File: config.mk
export PLATFORM = asap7
export DESIGN_NAME = memory_controller_flat
export DESIGN_NICKNAME = d
export VERILOG_FILES = /design/src/rtl/memory_controller_pkg.sv /design/src/rtl/memory_controller_if.sv /design/src/rtl/memory_controller_load_extend.sv /design/src/rtl/memory_controller.sv /design/src/flat_wrapper.sv
export SDC_FILE = /design/constraint.sdc
export NUM_CORES = 1
export LEC_CHECK = 0
export ABC_AREA = 1
export BUFFER_PORTS_ARGS = -buffer_cell BUFx2_ASAP7_75t_R
export CAP_MARGIN = 30
export CORE_ASPECT_RATIO = 1.1
export CORE_UTILIZATION = 35
export CORNER = BC
export CTS_CLUSTER_DIAMETER = 25
export DETAILED_ROUTE_END_ITERATION = 7
export PLACE_DENSITY = 0.56
export REMOVE_ABC_BUFFERS = 1
export SLEW_MARGIN = 40
export SYNTH_ARGS = -nofsm -noshare
export SYNTH_HDL_FRONTEND = slang
export SYNTH_SLANG_ARGS = --single-unit
File: constraint.sdc
# times in ps, capacitances in fF
create_clock -name clk_in -period 305 [get_ports clk_in]
set_clock_uncertainty 10 [all_clocks]
set_input_delay 0 -clock clk_in [delete_from_list [all_inputs] [get_ports clk_in]]
set_output_delay 0 -clock clk_in [all_outputs]
set_load 1 [all_outputs]
File: src/rtl/memory_controller_pkg.sv
`default_nettype none
// ============================================================================
// Module   : memory_controller_pkg
// Purpose  : Shared definitions for the memory controller: funct3 codes,
//            controller state encoding, request kinds, IO region select and
//            a helper that maps funct3 to an access size in bytes.
// Revision : 1.0 - initial release
// ============================================================================
package memory_controller_pkg;

    localparam logic       TRUE            = 1'b1;
    localparam logic       FALSE           = 1'b0;

    // Default value of addr[17:16] that selects the IO region.
    localparam logic [1:0] IO_BASE_DEFAULT = 2'b11;

    // Load funct3 codes
    localparam logic [2:0] F3_LB  = 3'b000;
    localparam logic [2:0] F3_LH  = 3'b001;
    localparam logic [2:0] F3_LW  = 3'b010;
    localparam logic [2:0] F3_LBU = 3'b100;
    localparam logic [2:0] F3_LHU = 3'b101;
    // Store funct3 codes
    localparam logic [2:0] F3_SB  = 3'b000;
    localparam logic [2:0] F3_SH  = 3'b001;
    localparam logic [2:0] F3_SW  = 3'b010;

    typedef enum logic [2:0] {
        ST_IDLE  = 3'd0,
        ST_STORE = 3'd1,
        ST_LOAD  = 3'd2,
        ST_FETCH = 3'd3,
        ST_DONE  = 3'd4
    } mc_state_e;

    typedef enum logic [1:0] {
        REQ_NONE  = 2'd0,
        REQ_STORE = 2'd1,
        REQ_LOAD  = 2'd2,
        REQ_FETCH = 2'd3
    } req_kind_e;

    // Access size in bytes; the unused encoding 11 is treated as a word.
    function automatic logic [2:0] size_bytes(input logic [2:0] funct3);
        case (funct3[1:0])
            2'b00:   return 3'd1;
            2'b01:   return 3'd2;
            default: return 3'd4;
        endcase
    endfunction

endpackage
`default_nettype wire

File: src/rtl/memory_controller_if.sv
`default_nettype none
// ============================================================================
// Module   : memory_controller_if
// Purpose  : Request/response handshakes of the LSB store and load ports and
//            the instruction fetcher, plus the byte-wide RAM/IO bus.
// Modports : slave  - the memory controller
//            master - the core requesters and the RAM (drives mem_din)
// Revision : 1.0 - initial release
// ============================================================================
interface memory_controller_if;
    // LSB store port
    logic        lsb_store;
    logic [31:0] store_address;
    logic [31:0] data_store;
    logic [5:0]  op_type_store;
    logic        finish_store;
    // LSB load port
    logic        lsb_load;
    logic [31:0] load_address;
    logic [5:0]  op_type_load;
    logic        finish_load;
    logic [31:0] data_load;
    // Instruction fetch port
    logic        ifetch_req;
    logic [31:0] ifetch_addr;
    logic        ifetch_done;
    logic [31:0] ifetch_data;
    // Byte-wide RAM/IO bus
    logic [7:0]  mem_din;
    logic [7:0]  mem_dout;
    logic [31:0] mem_a;
    logic        mem_wr;

    modport slave (
        input  lsb_store, store_address, data_store, op_type_store,
        input  lsb_load, load_address, op_type_load,
        input  ifetch_req, ifetch_addr,
        input  mem_din,
        output finish_store, finish_load, data_load,
        output ifetch_done, ifetch_data,
        output mem_dout, mem_a, mem_wr
    );

    modport master (
        output lsb_store, store_address, data_store, op_type_store,
        output lsb_load, load_address, op_type_load,
        output ifetch_req, ifetch_addr,
        output mem_din,
        input  finish_store, finish_load, data_load,
        input  ifetch_done, ifetch_data,
        input  mem_dout, mem_a, mem_wr
    );
endinterface
`default_nettype wire

File: src/rtl/memory_controller_load_extend.sv
`default_nettype none
// ============================================================================
// Module   : memory_controller_load_extend
// Purpose  : Turns the assembled little-endian read bytes into the 32-bit
//            load result according to funct3 (sign/zero extension).
// Ports    : bytes_i  [31:0] assembled bytes, byte 0 in [7:0]
//            funct3_i [2:0]  load funct3
//            data_o   [31:0] extended result
// Revision : 1.0 - initial release
// ============================================================================
module memory_controller_load_extend
    import memory_controller_pkg::*;
(
    input  logic [31:0] bytes_i,
    input  logic [2:0]  funct3_i,
    output logic [31:0] data_o
);

    always_comb begin
        case (funct3_i)
            F3_LB:   data_o = {{24{bytes_i[7]}},  bytes_i[7:0]};
            F3_LH:   data_o = {{16{bytes_i[15]}}, bytes_i[15:0]};
            F3_LBU:  data_o = {24'd0, bytes_i[7:0]};
            F3_LHU:  data_o = {16'd0, bytes_i[15:0]};
            default: data_o = bytes_i;
        endcase
    end

endmodule
`default_nettype wire

File: src/rtl/memory_controller.sv
`default_nettype none
// ============================================================================
// Module   : memory_controller
// Purpose  : Arbitrates store > load > fetch requests onto a byte-wide RAM/IO
//            bus, serialising each request into byte accesses, assembling and
//            extending read data, and returning a one-cycle done pulse.
// Ports    : clk_in         system clock
//            rst_in         synchronous reset, active low
//            rdy_in         global pause (all state frozen when low)
//            roll_back      misprediction flush (aborts loads/fetches)
//            io_buffer_full stalls writes into the IO region
//            bus            memory_controller_if.slave handshakes + RAM bus
// Revision : 1.0 - initial release
// ============================================================================
module memory_controller
    import memory_controller_pkg::*;
#(
    parameter logic [1:0] IO_BASE = IO_BASE_DEFAULT
) (
    input  logic               clk_in,
    input  logic               rst_in,
    input  logic               rdy_in,
    input  logic               roll_back,
    input  logic               io_buffer_full,
    memory_controller_if.slave bus
);

    mc_state_e   state_q, state_d;
    req_kind_e   kind_q,  kind_d;
    logic [31:0] addr_q,  addr_d;
    logic [31:0] wdata_q, wdata_d;
    logic [31:0] bytes_q, bytes_d;
    logic [2:0]  f3_q,    f3_d;
    logic [2:0]  cnt_q,   cnt_d;

    logic [2:0]  size;
    logic        io_stall;
    logic [31:0] mem_a;
    logic [7:0]  mem_dout;
    logic        mem_wr;
    logic        fin_store;
    logic        fin_load;
    logic        fetch_done;
    logic [31:0] ext_data;
    logic        unused_op_bits;

    assign size     = size_bytes(f3_q);
    assign io_stall = (addr_q[17:16] == IO_BASE) && io_buffer_full;

    memory_controller_load_extend u_extend (
        .bytes_i  (bytes_q),
        .funct3_i (f3_q),
        .data_o   (ext_data)
    );

    always_comb begin
        state_d    = state_q;
        kind_d     = kind_q;
        addr_d     = addr_q;
        wdata_d    = wdata_q;
        bytes_d    = bytes_q;
        f3_d       = f3_q;
        cnt_d      = cnt_q;
        mem_a      = 32'd0;
        mem_dout   = 8'd0;
        mem_wr     = 1'b0;
        fin_store  = 1'b0;
        fin_load   = 1'b0;
        fetch_done = 1'b0;

        case (state_q)
            ST_IDLE: begin
                cnt_d = 3'd0;
                if (bus.lsb_store) begin
                    state_d = ST_STORE;
                    kind_d  = REQ_STORE;
                    addr_d  = bus.store_address;
                    wdata_d = bus.data_store;
                    f3_d    = bus.op_type_store[2:0];
                end else if (bus.lsb_load) begin
                    state_d = ST_LOAD;
                    kind_d  = REQ_LOAD;
                    addr_d  = bus.load_address;
                    f3_d    = bus.op_type_load[2:0];
                end else if (bus.ifetch_req) begin
                    state_d = ST_FETCH;
                    kind_d  = REQ_FETCH;
                    addr_d  = bus.ifetch_addr;
                    f3_d    = F3_LW;
                end
            end

            ST_STORE: begin
                // A full IO buffer holds the current byte on the bus without
                // writing it; the store is committed so roll_back is ignored.
                mem_a    = addr_q + {29'd0, cnt_q};
                mem_dout = wdata_q[{cnt_q[1:0], 3'b000} +: 8];
                mem_wr   = !io_stall;
                if (!io_stall) begin
                    if (cnt_q == size - 3'd1) begin
                        state_d = ST_DONE;
                    end else begin
                        cnt_d = cnt_q + 3'd1;
                    end
                end
            end

            ST_LOAD, ST_FETCH: begin
                // cnt_q walks 0..size: addresses go out for 0..size-1 and the
                // byte requested on the previous cycle arrives for 1..size.
                if (cnt_q < size) begin
                    mem_a = addr_q + {29'd0, cnt_q};
                end
                if (cnt_q != 3'd0) begin
                    // cnt 4 wraps to 0 in two bits, so 0-1 selects byte 3.
                    bytes_d[{cnt_q[1:0] - 2'd1, 3'b000} +: 8] = bus.mem_din;
                end
                if (cnt_q == size) begin
                    state_d = ST_DONE;
                end else begin
                    cnt_d = cnt_q + 3'd1;
                end
                if (roll_back) begin
                    state_d = ST_IDLE;
                    kind_d  = REQ_NONE;
                end
            end

            ST_DONE: begin
                fin_store  = (kind_q == REQ_STORE);
                fin_load   = (kind_q == REQ_LOAD)  && !roll_back;
                fetch_done = (kind_q == REQ_FETCH) && !roll_back;
                state_d    = ST_IDLE;
                kind_d     = REQ_NONE;
            end

            default: begin
                state_d = ST_IDLE;
                kind_d  = REQ_NONE;
            end
        endcase
    end

    always_ff @(posedge clk_in) begin
        if (!rst_in) begin
            state_q <= ST_IDLE;
            kind_q  <= REQ_NONE;
            addr_q  <= 32'd0;
            wdata_q <= 32'd0;
            bytes_q <= 32'd0;
            f3_q    <= 3'd0;
            cnt_q   <= 3'd0;
        end else if (rdy_in) begin
            state_q <= state_d;
            kind_q  <= kind_d;
            addr_q  <= addr_d;
            wdata_q <= wdata_d;
            bytes_q <= bytes_d;
            f3_q    <= f3_d;
            cnt_q   <= cnt_d;
        end
    end

    assign bus.mem_a        = mem_a;
    assign bus.mem_dout     = mem_dout;
    assign bus.mem_wr       = mem_wr;
    assign bus.finish_store = fin_store;
    assign bus.finish_load  = fin_load;
    assign bus.ifetch_done  = fetch_done;
    assign bus.data_load    = ext_data;
    assign bus.ifetch_data  = bytes_q;

    // Only funct3 of the 6-bit op types matters here.
    assign unused_op_bits = ^{bus.op_type_store[5:3], bus.op_type_load[5:3]};

endmodule
`default_nettype wire

File: src/flat_wrapper.sv
// flat-port wrapper written by rule: the top's interface ports become plain ports
module memory_controller_flat import memory_controller_pkg::*;
#(
    parameter logic [1:0] IO_BASE = IO_BASE_DEFAULT
)
  (clk_in, rst_in, rdy_in, roll_back, io_buffer_full, bus_lsb_store, bus_store_address, bus_data_store, bus_op_type_store, bus_lsb_load, bus_load_address, bus_op_type_load, bus_ifetch_req, bus_ifetch_addr, bus_mem_din, bus_finish_store, bus_finish_load, bus_data_load, bus_ifetch_done, bus_ifetch_data, bus_mem_dout, bus_mem_a, bus_mem_wr);
  memory_controller_if bus_i ();
  input  logic clk_in;
  input  logic rst_in;
  input  logic rdy_in;
  input  logic roll_back;
  input  logic io_buffer_full;
  input wire logic [$bits(bus_i.lsb_store)-1:0] bus_lsb_store;
  input wire logic [$bits(bus_i.store_address)-1:0] bus_store_address;
  input wire logic [$bits(bus_i.data_store)-1:0] bus_data_store;
  input wire logic [$bits(bus_i.op_type_store)-1:0] bus_op_type_store;
  input wire logic [$bits(bus_i.lsb_load)-1:0] bus_lsb_load;
  input wire logic [$bits(bus_i.load_address)-1:0] bus_load_address;
  input wire logic [$bits(bus_i.op_type_load)-1:0] bus_op_type_load;
  input wire logic [$bits(bus_i.ifetch_req)-1:0] bus_ifetch_req;
  input wire logic [$bits(bus_i.ifetch_addr)-1:0] bus_ifetch_addr;
  input wire logic [$bits(bus_i.mem_din)-1:0] bus_mem_din;
  output wire logic [$bits(bus_i.finish_store)-1:0] bus_finish_store;
  output wire logic [$bits(bus_i.finish_load)-1:0] bus_finish_load;
  output wire logic [$bits(bus_i.data_load)-1:0] bus_data_load;
  output wire logic [$bits(bus_i.ifetch_done)-1:0] bus_ifetch_done;
  output wire logic [$bits(bus_i.ifetch_data)-1:0] bus_ifetch_data;
  output wire logic [$bits(bus_i.mem_dout)-1:0] bus_mem_dout;
  output wire logic [$bits(bus_i.mem_a)-1:0] bus_mem_a;
  output wire logic [$bits(bus_i.mem_wr)-1:0] bus_mem_wr;
  assign bus_i.lsb_store = bus_lsb_store;
  assign bus_i.store_address = bus_store_address;
  assign bus_i.data_store = bus_data_store;
  assign bus_i.op_type_store = bus_op_type_store;
  assign bus_i.lsb_load = bus_lsb_load;
  assign bus_i.load_address = bus_load_address;
  assign bus_i.op_type_load = bus_op_type_load;
  assign bus_i.ifetch_req = bus_ifetch_req;
  assign bus_i.ifetch_addr = bus_ifetch_addr;
  assign bus_i.mem_din = bus_mem_din;
  assign bus_finish_store = bus_i.finish_store;
  assign bus_finish_load = bus_i.finish_load;
  assign bus_data_load = bus_i.data_load;
  assign bus_ifetch_done = bus_i.ifetch_done;
  assign bus_ifetch_data = bus_i.ifetch_data;
  assign bus_mem_dout = bus_i.mem_dout;
  assign bus_mem_a = bus_i.mem_a;
  assign bus_mem_wr = bus_i.mem_wr;
  memory_controller #(.IO_BASE(IO_BASE)) u_core (.clk_in(clk_in), .rst_in(rst_in), .rdy_in(rdy_in), .roll_back(roll_back), .io_buffer_full(io_buffer_full), .bus(bus_i));
endmodule
==> results of run 1 <==
## power by group through the flow
| stage | clock network, mW | logic (mW) | registers (mW) |
|---|---|---|---|
| 6_report | 0.334 | 0.568 | 0.646 |
| 5_1_grt | 0.352 | 0.595 | 0.650 |
| 3_3_place_gp | 0 | 0.428 | 0.666 |
| 2_1_floorplan | 0 | 0.319 | 0.662 |
| 3_5_place_dp | 0 | 0.429 | 0.666 |
| 4_1_cts | 0.336 | 0.525 | 0.645 |
## worst reg2reg max path: cells and delay by family, from the launching register on
kind	cells	stage delay [ps]
buffers and inverters	4	93
DFF	1	58
and+or+nand+nor	2	42
AOI/OAI and AO/OA	3	48
## cell usage after synthesis, types with 2 or more instances
cell type and n:
NAND3x1 17, DFFHQNx1 107, OAI21x1 15, AND2x2 88, AO21x1 104, BUFx6f 3
BUFx2 56, AOI211x1 3, AO22x1 18, OR3x1 2, AND3x4 3, AND4x1 3
NOR2x1 43, NOR2x2 6, OR2x2 2, AND3x1 15, BUFx3 5, NAND2x1 115
OA211x2 82, INVx2 2, NOR3x1 6, INVx1 120, OA21x2 52, AOI21x1 21
XOR2x2 9, AND5x1 2, OR4x1 4, NAND2x2 2, XNOR2x2 2
## final timing paths
path / start / slack (ps) / cells past startpoint / to
max: u_core.addr_q[0]$_SDFFE_PN0P_ / 15 / 11 / bus_mem_a[16]
min: bus_ifetch_addr[31] / 0.1 / 6 / u_core.addr_q[31]$_SDFFE_PN0P_
max reg2reg: u_core.state_q[2]$_SDFFE_PN0P_ / 47 / 9 / u_core.f3_q[0]$_SDFFE_PN0P_
min reg2reg: u_core.kind_q[0]$_SDFFE_PN0P_ / 42 / 2 / u_core.kind_q[0]$_SDFFE_PN0P_
## final cells by class
| type | count | area [sq um] | share of cell area |
|---|---|---|---|
| Multi-Input combinational cell | 618 | 63.4 | 0.410 |
| Timing Repair Buffer | 648 | 47.8 | 0.309 |
| Sequential cell | 107 | 31.2 | 0.202 |
| Inverter | 124 | 5.55 | 0.0359 |
| Tap cell | 134 | 3.91 | 0.0253 |
| Clock inverter | 7 | 1.74 | 0.0112 |
| Clock buffer | 9 | 0.919 | 0.00594 |
## state kept, by name (all words and copies together) (netlist names)
| name | flops |
|---|---|
| u_core.cnt_q | 3 |
| u_core.wdata_q | 32 |
| u_core.f3_q | 3 |
| u_core.bus.ifetch_data | 32 |
| u_core.kind_q | 2 |
| u_core.state_q | 3 |
| u_core.addr_q | 32 |
## kinds of logic (layout without fill, tap and decap cells)
kind of cell    count (synthesis)  after routing  share of synthesized area
buf+inv                       190            788                      0.104
xor+xnor                       11             11                     0.0168
fa+ha+maj                       1              1                    0.00194
simple gates                  310            310                      0.284
compound gates                296            296                      0.297
flops                         107            107                      0.297
## metal layers
metal  part of all wire  wire length (microns)  global-route usage
M2                 0.38                   1130               0.196
M3                 0.50                   1500               0.195
M5                0.050                    149              0.0312
M6                    0                      0                   0
M4                0.073                    218              0.0271
M7                    0                      0                   0
## what timing repair did
action	CTS	global route
hold buffers	259	108
hold endpoints to repair	107	55
endpoints found under the setup margin	23	13
setup buffers	3	5
gates resized for setup	4	4
pin swaps	2	4
==> metrics, run 1 <==
status finished clean; crit end category primary output; Antenna Violating Nets Remaining 0; maximum VDD drop 3550 uV; Vias 10,264; CTS H-tree depth 3; placed cell areas 124 sq um; Inserted Clock Buffers 9; Slew Limit Fails 0; DRC 0; DR vias/cell 6.23; largest net degree at the start of global routing 57; total power 1.55 mW; final hold vios 0; IO Port Bufs 257; mapped cell area 105 sq um; commonest non-fill, non-tap cells in the layout BUFx2 (624), INVx1 (119), NAND2x1 (114), AO21x1 (104), DFFHQNx1 (104); CTS root buf BUFx4; CP Class flip-flop to primary output; DR iter-0 viols 199; critical path fanouts, max 8; worst hold path class primary input to flip-flop; Pwr Density 10,000 nW/um^2; Max Cap Viol 0; First-pass DRT Iterations 4; Num Clock Sinks 107; synthesized flop and latch total 107; WP data arrival 280 ps; WL/cell 1.82 microns; Core Area 298 sq um; number of global-route vias before repair 9,570; top cells by area, synth DFFHQNx1 (30%), NAND2x1 (9.6%), OA211x2 (9.1%); register area share after synthesis 0.297; global route overflow 0; Period minus WS final 290 ps; fraction of layout cells with a size suffix above 1 0.611; P_sw 0.533 mW; Die H 20.2 microns; CP Data Required Time 295 ps; area grow syn2layout 47.1%; first-pass GRT wire length 4510 microns; CP top delay family simple AND/OR/NAND/NOR gates; Logic pwr share 0.367; fin util 0.519; Most used DFF post-synth DFFHQNx1; gpl congestion 0.563; fin crit share 0.951; pre-CTS setup slack 46.6 ps; Fmax 3450 MHz; Initial Util 0.353; number of diodes 0; final instance area 155 sq um; Reg clk slew, reported paths 29 ps; Leak 99.2 nW; area leader, netlist DFFHQNx1; Post-Place Cells 1,256; RSZ-0062 raised after global routing false; # rows 67; biggest cell delay along the critical path 54 ps; CTS tree done; worst-margin pin slew 109 ps; CP Cell Sequence NOR2x2 > INVx2 > FAx1 > INVx1 > NAND2x1 > NAND3x2 > NOR2x2 > BUFx3 > NAND2x1 > AND3x1 > BUFx2; Die Area 374 sq um; total length of routed wires 2990 microns; final net count 1,665; Clock Latency Late Sink 52 ps; Total GRT Usage 0.0925; # IOs 264; CP max stage cell DFFHQNx2; post-synthesis average cell area 0.115 sq um; Final Setup Violations 0; final cell count without fillers 1,647; Warnings, synthesis 1; chip width 18.5 microns; WHS 0.140 ps; CP Launch Type flip-flop; Final WS setup 14.9 ps; Slew headroom 0.661; Mapped Cells 915; ys async rst share 0; Synth top area share 0.297; sw frac 0.344; Netlist cell types 37; most common cell after layout, fill and taps aside BUFx2; internal power 1.01 mW; clock network power share 0.216; setup tns final 0 ps; Critical path buffers and inverters 4; dpl hpwl 2080 microns; Max Root-Sink Buffers 2; part of the power in registers 0.417; Layout fillers 1,710
Note: power is estimated with default switching activity, not from simulation.
==> run 2: changes to the inputs <==
RECOVER_POWER = 25   (was unset)
SETUP_SLACK_MARGIN = 50.0   (was unset)
==> run 2 against run 1 <==
Compared with the run above: the flow now finishes with violations (negative hold slack); power is 2.4% higher; final cell count is 1.5% higher; sequential cell count stayed put; setup slack better by 12 ps; highest routed layer unchanged.
==> metrics, run 2 (synthesis results as in run 1) <==
maximum VDD drop 3550 uV; crit end category primary output; RSZ-0062 raised after global routing true; WP data arrival 268 ps; Max Cap Viol 0; number of global-route vias before repair 9,738; # IOs 264; first-pass GRT wire length 4580 microns; Clock Latency Late Sink 52 ps; Vias 10,366; CP Data Required Time 295 ps; total length of routed wires 3020 microns; Slew Limit Fails 0; # rows 67; wl on M2 1130 microns; gpl congestion 0.563; Initial Util 0.353; Leak 106 nW; Die Area 374 sq um; setup tns final 0 ps; number of diodes 0; IO Port Bufs 257; First-pass DRT Iterations 3; Final WS setup 27.4 ps; worst-margin pin slew 128 ps; CTS tree done; critical path fanouts, max 8; M3 WL 1520 microns; fin crit share 0.910; WL/cell 1.81 microns; DR iter-0 viols 205; largest net degree at the start of global routing 57; Inserted Clock Buffers 9; Pwr Density 9960 nW/um^2; M4 WL post-DR 222 microns; final net count 1,690; final hold vios 1; WHS -0.432 ps; CTS root buf BUFx4; dpl hpwl 2080 microns; DR vias/cell 6.20; status complete, but fails checks; Reg clk slew, reported paths 30 ps; CP Class flip-flop to primary output; global route overflow 0; DRC 0; worst hold path class primary input to flip-flop; most common cell after layout, fill and taps aside BUFx2; highest routed layer M5; Slew headroom 0.601; chip width 18.5 microns; failing checks negative hold slack; Antenna Violating Nets Remaining 0; area grow syn2layout 51.4%; Fmax 3600 MHz; Period minus WS final 278 ps; fraction of layout cells with a size suffix above 1 0.624; CTS H-tree depth 3; CP Launch Type flip-flop; Total GRT Usage 0.0941; Max Root-Sink Buffers 2; pre-CTS setup slack 46.6 ps; Num Clock Sinks 107; commonest non-fill, non-tap cells in the layout BUFx2 (599), INVx1 (117), NAND2x1 (113), AO21x1 (103), DFFHQNx1 (99); Final Setup Violations 0; Core Area 298 sq um; Die H 20.2 microns
==> run 2: layout make-up <==
class,count,area (sq um)
inverters,124,5.66
flip-flops and latches,107,31.3
repair buffers,672,51.6
multi-input cells,618,63.9
fillers,1713,139
clock buffers,9,0.919
repair inverters,1,0.0875
well taps,134,3.91
clock inverters,7,1.74
==> run 2: power breakdown <==
group / internal [mW] / switching [mW] / leakage, nW
registers: 0.594 / 0.0496 / 17.8
clock network: 0.102 / 0.230 / 1.57
logic: 0.345 / 0.263 / 86.9
total: 1.04 / 0.543 / 106
==> run 2: layer usage <==
| layer | track usage | vias up |
|---|---|---|
| M7 | 0 | - |
| M6 | 0 | 0 |
| M5 | 0.0314 | 0 |
| M4 | 0.0270 | 178 |
| M3 | 0.200 | 513 |
| M2 | 0.198 | 5418 |
| M1 | - | 4257 |
==> run 2: worst max-delay path: stages, from the launching register on <==
cell	delay (ps)
DFFHQNx1	48
NOR2x2	13
INVx2	9
FAx1	13
INVx1	13
NAND2x1	14
NAND3x2	21
NOR2x2	21
NAND3x1	21
AND2x2	17
NOR2x1	8
BUFx3	13
==> run 2: path summary, 6_finish.rpt <==
check	start	to	slack, ps	cells after the start
worst max-delay path	u_core.cnt_q[0]$_SDFFE_PN0P_	bus_mem_a[30]	27	11
worst min-delay path	bus_ifetch_addr[31]	u_core.addr_q[31]$_SDFFE_PN0P_	-0.4	6
worst max register to register	u_core.state_q[2]$_SDFFE_PN0P_	u_core.wdata_q[22]$_SDFFE_PN0P_	47	6
worst min register to register	u_core.kind_q[0]$_SDFFE_PN0P_	u_core.kind_q[0]$_SDFFE_PN0P_	43	2
==> run 2: metrics by stage <==
step                 util  instances  cell area (sq um)  total power, mW
floorplan               -        849               99.7            0.981
CTS                 0.505       1568                150             1.54
global placement    0.416       1256                124             1.09
global route        0.534       1672                159             1.63
finish              0.534       1672                159             1.58
detailed placement  0.416       1256                124             1.09
==> run 2: what timing repair did <==
action / CTS / global route
gates resized for setup: 40 / 33
hold buffers: 262 / 100
setup endpoints to repair: 49 / 35
setup buffers: 32 / 4
pin swaps: 18 / 15
hold endpoints to repair: 107 / 55
gates cloned: 2 / 0
==> run 3: changes to the inputs <==
==> constraint.sdc (replaced) <==
# times in ps, capacitances in fF
create_clock -name clk_in -period 305 [get_ports clk_in]
set_clock_uncertainty 10 [all_clocks]
set_input_delay 15.25 -clock clk_in [delete_from_list [all_inputs] [get_ports clk_in]]
set_output_delay 15.25 -clock clk_in [all_outputs]
set_load 1 [all_outputs]
==> run 3 against run 2 <==
Compared with the run above: the run now ends clean; final area shrank 6.8%; core utilization decreased by 3.6 points; clock power about the same; sequential power hardly changed; hold slack gained 1.5 ps; final cell count shrank 8.4%; die area unchanged; first-iteration DRC count shrank 0.98%; register-to-register slack worse by 7 ps; critical path depth unchanged; critical endpoint is now bus_mem_a[14]; largest cell class unchanged; largest power group unchanged; highest routed layer unchanged.
==> metrics, run 3 (synthesis results as in run 1) <==
CP max stage cell DFFHQNx2; worst hold path cell count 4; fin util 0.498; clock network power share 0.220; Total GRT Usage 0.0950; highest routed layer M5; Period minus WS final 293 ps; Die Area 374 sq um; Hold Crit Start bus_ifetch_addr[1]; dpl hpwl 2100 microns; fraction of layout cells with a size suffix above 1 0.589; CP Data Required Time 280 ps; CTS root buf BUFx4; wl on M2 1090 microns; Leak 99.5 nW; Inserted Clock Buffers 9; sw frac 0.348; Core Area 298 sq um; worst hold path class primary input to flip-flop; global route overflow 0; M3 WL 1460 microns; largest net degree at the start of global routing 60; CTS H-tree depth 3; status finished clean; area grow syn2layout 41.2%; CP Launch Type flip-flop; commonest non-fill, non-tap cells in the layout BUFx2 (455), INVx1 (118), NAND2x1 (114), AO21x1 (103), DFFHQNx1 (98); internal power 0.991 mW; WL/cell 1.93 microns; # IOs 264; Slew headroom 0.566; critical path fanouts, max 8; Critical R2R Capture u_core.wdata_q[19]$_SDFFE_PN0P_; crit end category primary output; First-pass DRT Iterations 4; Max Root-Sink Buffers 2; final cell count without fillers 1,531; total power 1.52 mW; DR vias/cell 6.36; Reg2Reg Depth 6; final net count 1,549; CTS tree done; Initial Util 0.353; Final Setup Violations 0; Die H 20.2 microns; Antenna Violating Nets Remaining 0; maximum VDD drop 4400 uV; Reg clk slew, reported paths 27 ps; worst-margin pin slew 139 ps; Num Clock Sinks 107; IO Port Bufs 257; Worst Hold Path EP u_core.addr_q[1]$_SDFFE_PN0P_; number of diodes 0; gpl congestion 0.564; final hold vios 0; number of global-route vias before repair 9,402; R2R setup slack 40 ps; RSZ-0062 raised after global routing true; CP Class flip-flop to primary output; total length of routed wires 2950 microns; biggest cell delay along the critical path 50 ps; Pwr Density 10,200 nW/um^2; WP data arrival 268 ps; Max Cap Viol 0; Clock Latency Late Sink 54 ps; part of the power in registers 0.423; M4 WL post-DR 233 microns; Fmax 3420 MHz; chip width 18.5 microns; Slew Limit Fails 0; fin crit share 0.960; Logic pwr share 0.357; DR iter-0 viols 203; # rows 67; CP Cell Sequence NOR2x2 > INVx2 > FAx1 > INVx1 > NAND2x1 > NAND3x2 > NOR2x2 > XOR2x2 > NAND2x1 > INVx1 > BUFx2; DRC 0; first-pass GRT wire length 4600 microns; Vias 9,733; Post-Place Cells 1,257; P_sw 0.528 mW; FF-to-FF Start u_core.state_q[2]$_SDFFE_PN0P_; most common cell after layout, fill and taps aside BUFx2
==> run 3: cell types whose count changed in the layout (fill, tap and decap cells not counted), sizes merged <==
cell,change
AND2,+1
INV,+1
BUF,-145
AO21,+1
CKINVDC,-1
NOR2,+2
==> run 3: cell type report <==
| class | count | area [sq um] |
|---|---|---|
| Clock buffer | 9 | 0.919 |
| Clock inverter | 7 | 1.53 |
| Fill cell | 1713 | 150 |
| Inverter | 124 | 5.58 |
| Multi-Input combinational cell | 622 | 64.4 |
| Sequential cell | 107 | 31.3 |
| Tap cell | 134 | 3.91 |
| Timing Repair Buffer | 527 | 40.6 |
| Timing Repair inverter | 1 | 0.0729 |
==> run 3: worst max-delay path, delay by kind of cell, from the launching register on <==
kind	cells	cell delay (ps)
xor gates and xnor gates	1	30
adders and majority gates	1	15
buffers and inverters	4	41
DFF	1	50
and+or+nand+nor	5	73
==> run 3: how the worst max path moves through the flow <==
stage                                                 to  slack [ps]                          start  cells past startpoint
after global routing                       bus_mem_a[14]         0.2  u_core.addr_q[0]$_SDFFE_PN0P_                     11
after floorplan           u_core.wdata_q[0]$_SDFFE_PN0P_         -14                  bus_lsb_store                      3
final                                      bus_mem_a[14]          12  u_core.addr_q[0]$_SDFFE_PN0P_                     11
after CTS                                  bus_mem_a[22]           8  u_core.addr_q[0]$_SDFFE_PN0P_                     10
after global placement                     bus_mem_a[22]          34  u_core.addr_q[0]$_SDFFE_PN0P_                     10
after detailed placement                   bus_mem_a[22]          32  u_core.addr_q[0]$_SDFFE_PN0P_                     10
==> run 3: timing repair <==
item / in CTS / in global routing
setup endpoints to repair: 57 / 40
setup buffers: 26 / 5
pin swaps: 24 / 6
hold buffers: 218 / 3
cloned: 6 / 0
hold endpoints to repair: 105 / 3
resized for setup: 63 / 11
==> run 3: routing by layer <==
| layer | track usage | up-vias |
|---|---|---|
| M4 | 0.0303 | 183 |
| M7 | 0 | - |
| M1 | - | 3979 |
| M3 | 0.200 | 515 |
| M6 | 0 | 0 |
| M2 | 0.197 | 5056 |
| M5 | 0.0327 | 0 |
==> run 3: power groups by stage <==
stage               combinational, mW  sequential, mW  clock (mW)
finish                          0.542           0.643       0.334
floorplan                       0.319           0.662           0
detailed placement              0.430           0.666           0
CTS                             0.538           0.643       0.339
global placement                0.428           0.666           0
global route                    0.567           0.647       0.353
==> run 3: stage by stage <==
stage	hold WS, ps	setup slack (ps)	setup TNS, ps	area, sq um
2_1_floorplan	4.00	-14.2	-453	99.7
3_3_place_gp	27.6	33.6	0	124
3_5_place_dp	27.7	32.5	0	124
4_1_cts	0.126	7.72	0	147
5_1_grt	0.172	0.175	0	148
6_report	1.03	12.2	0	148
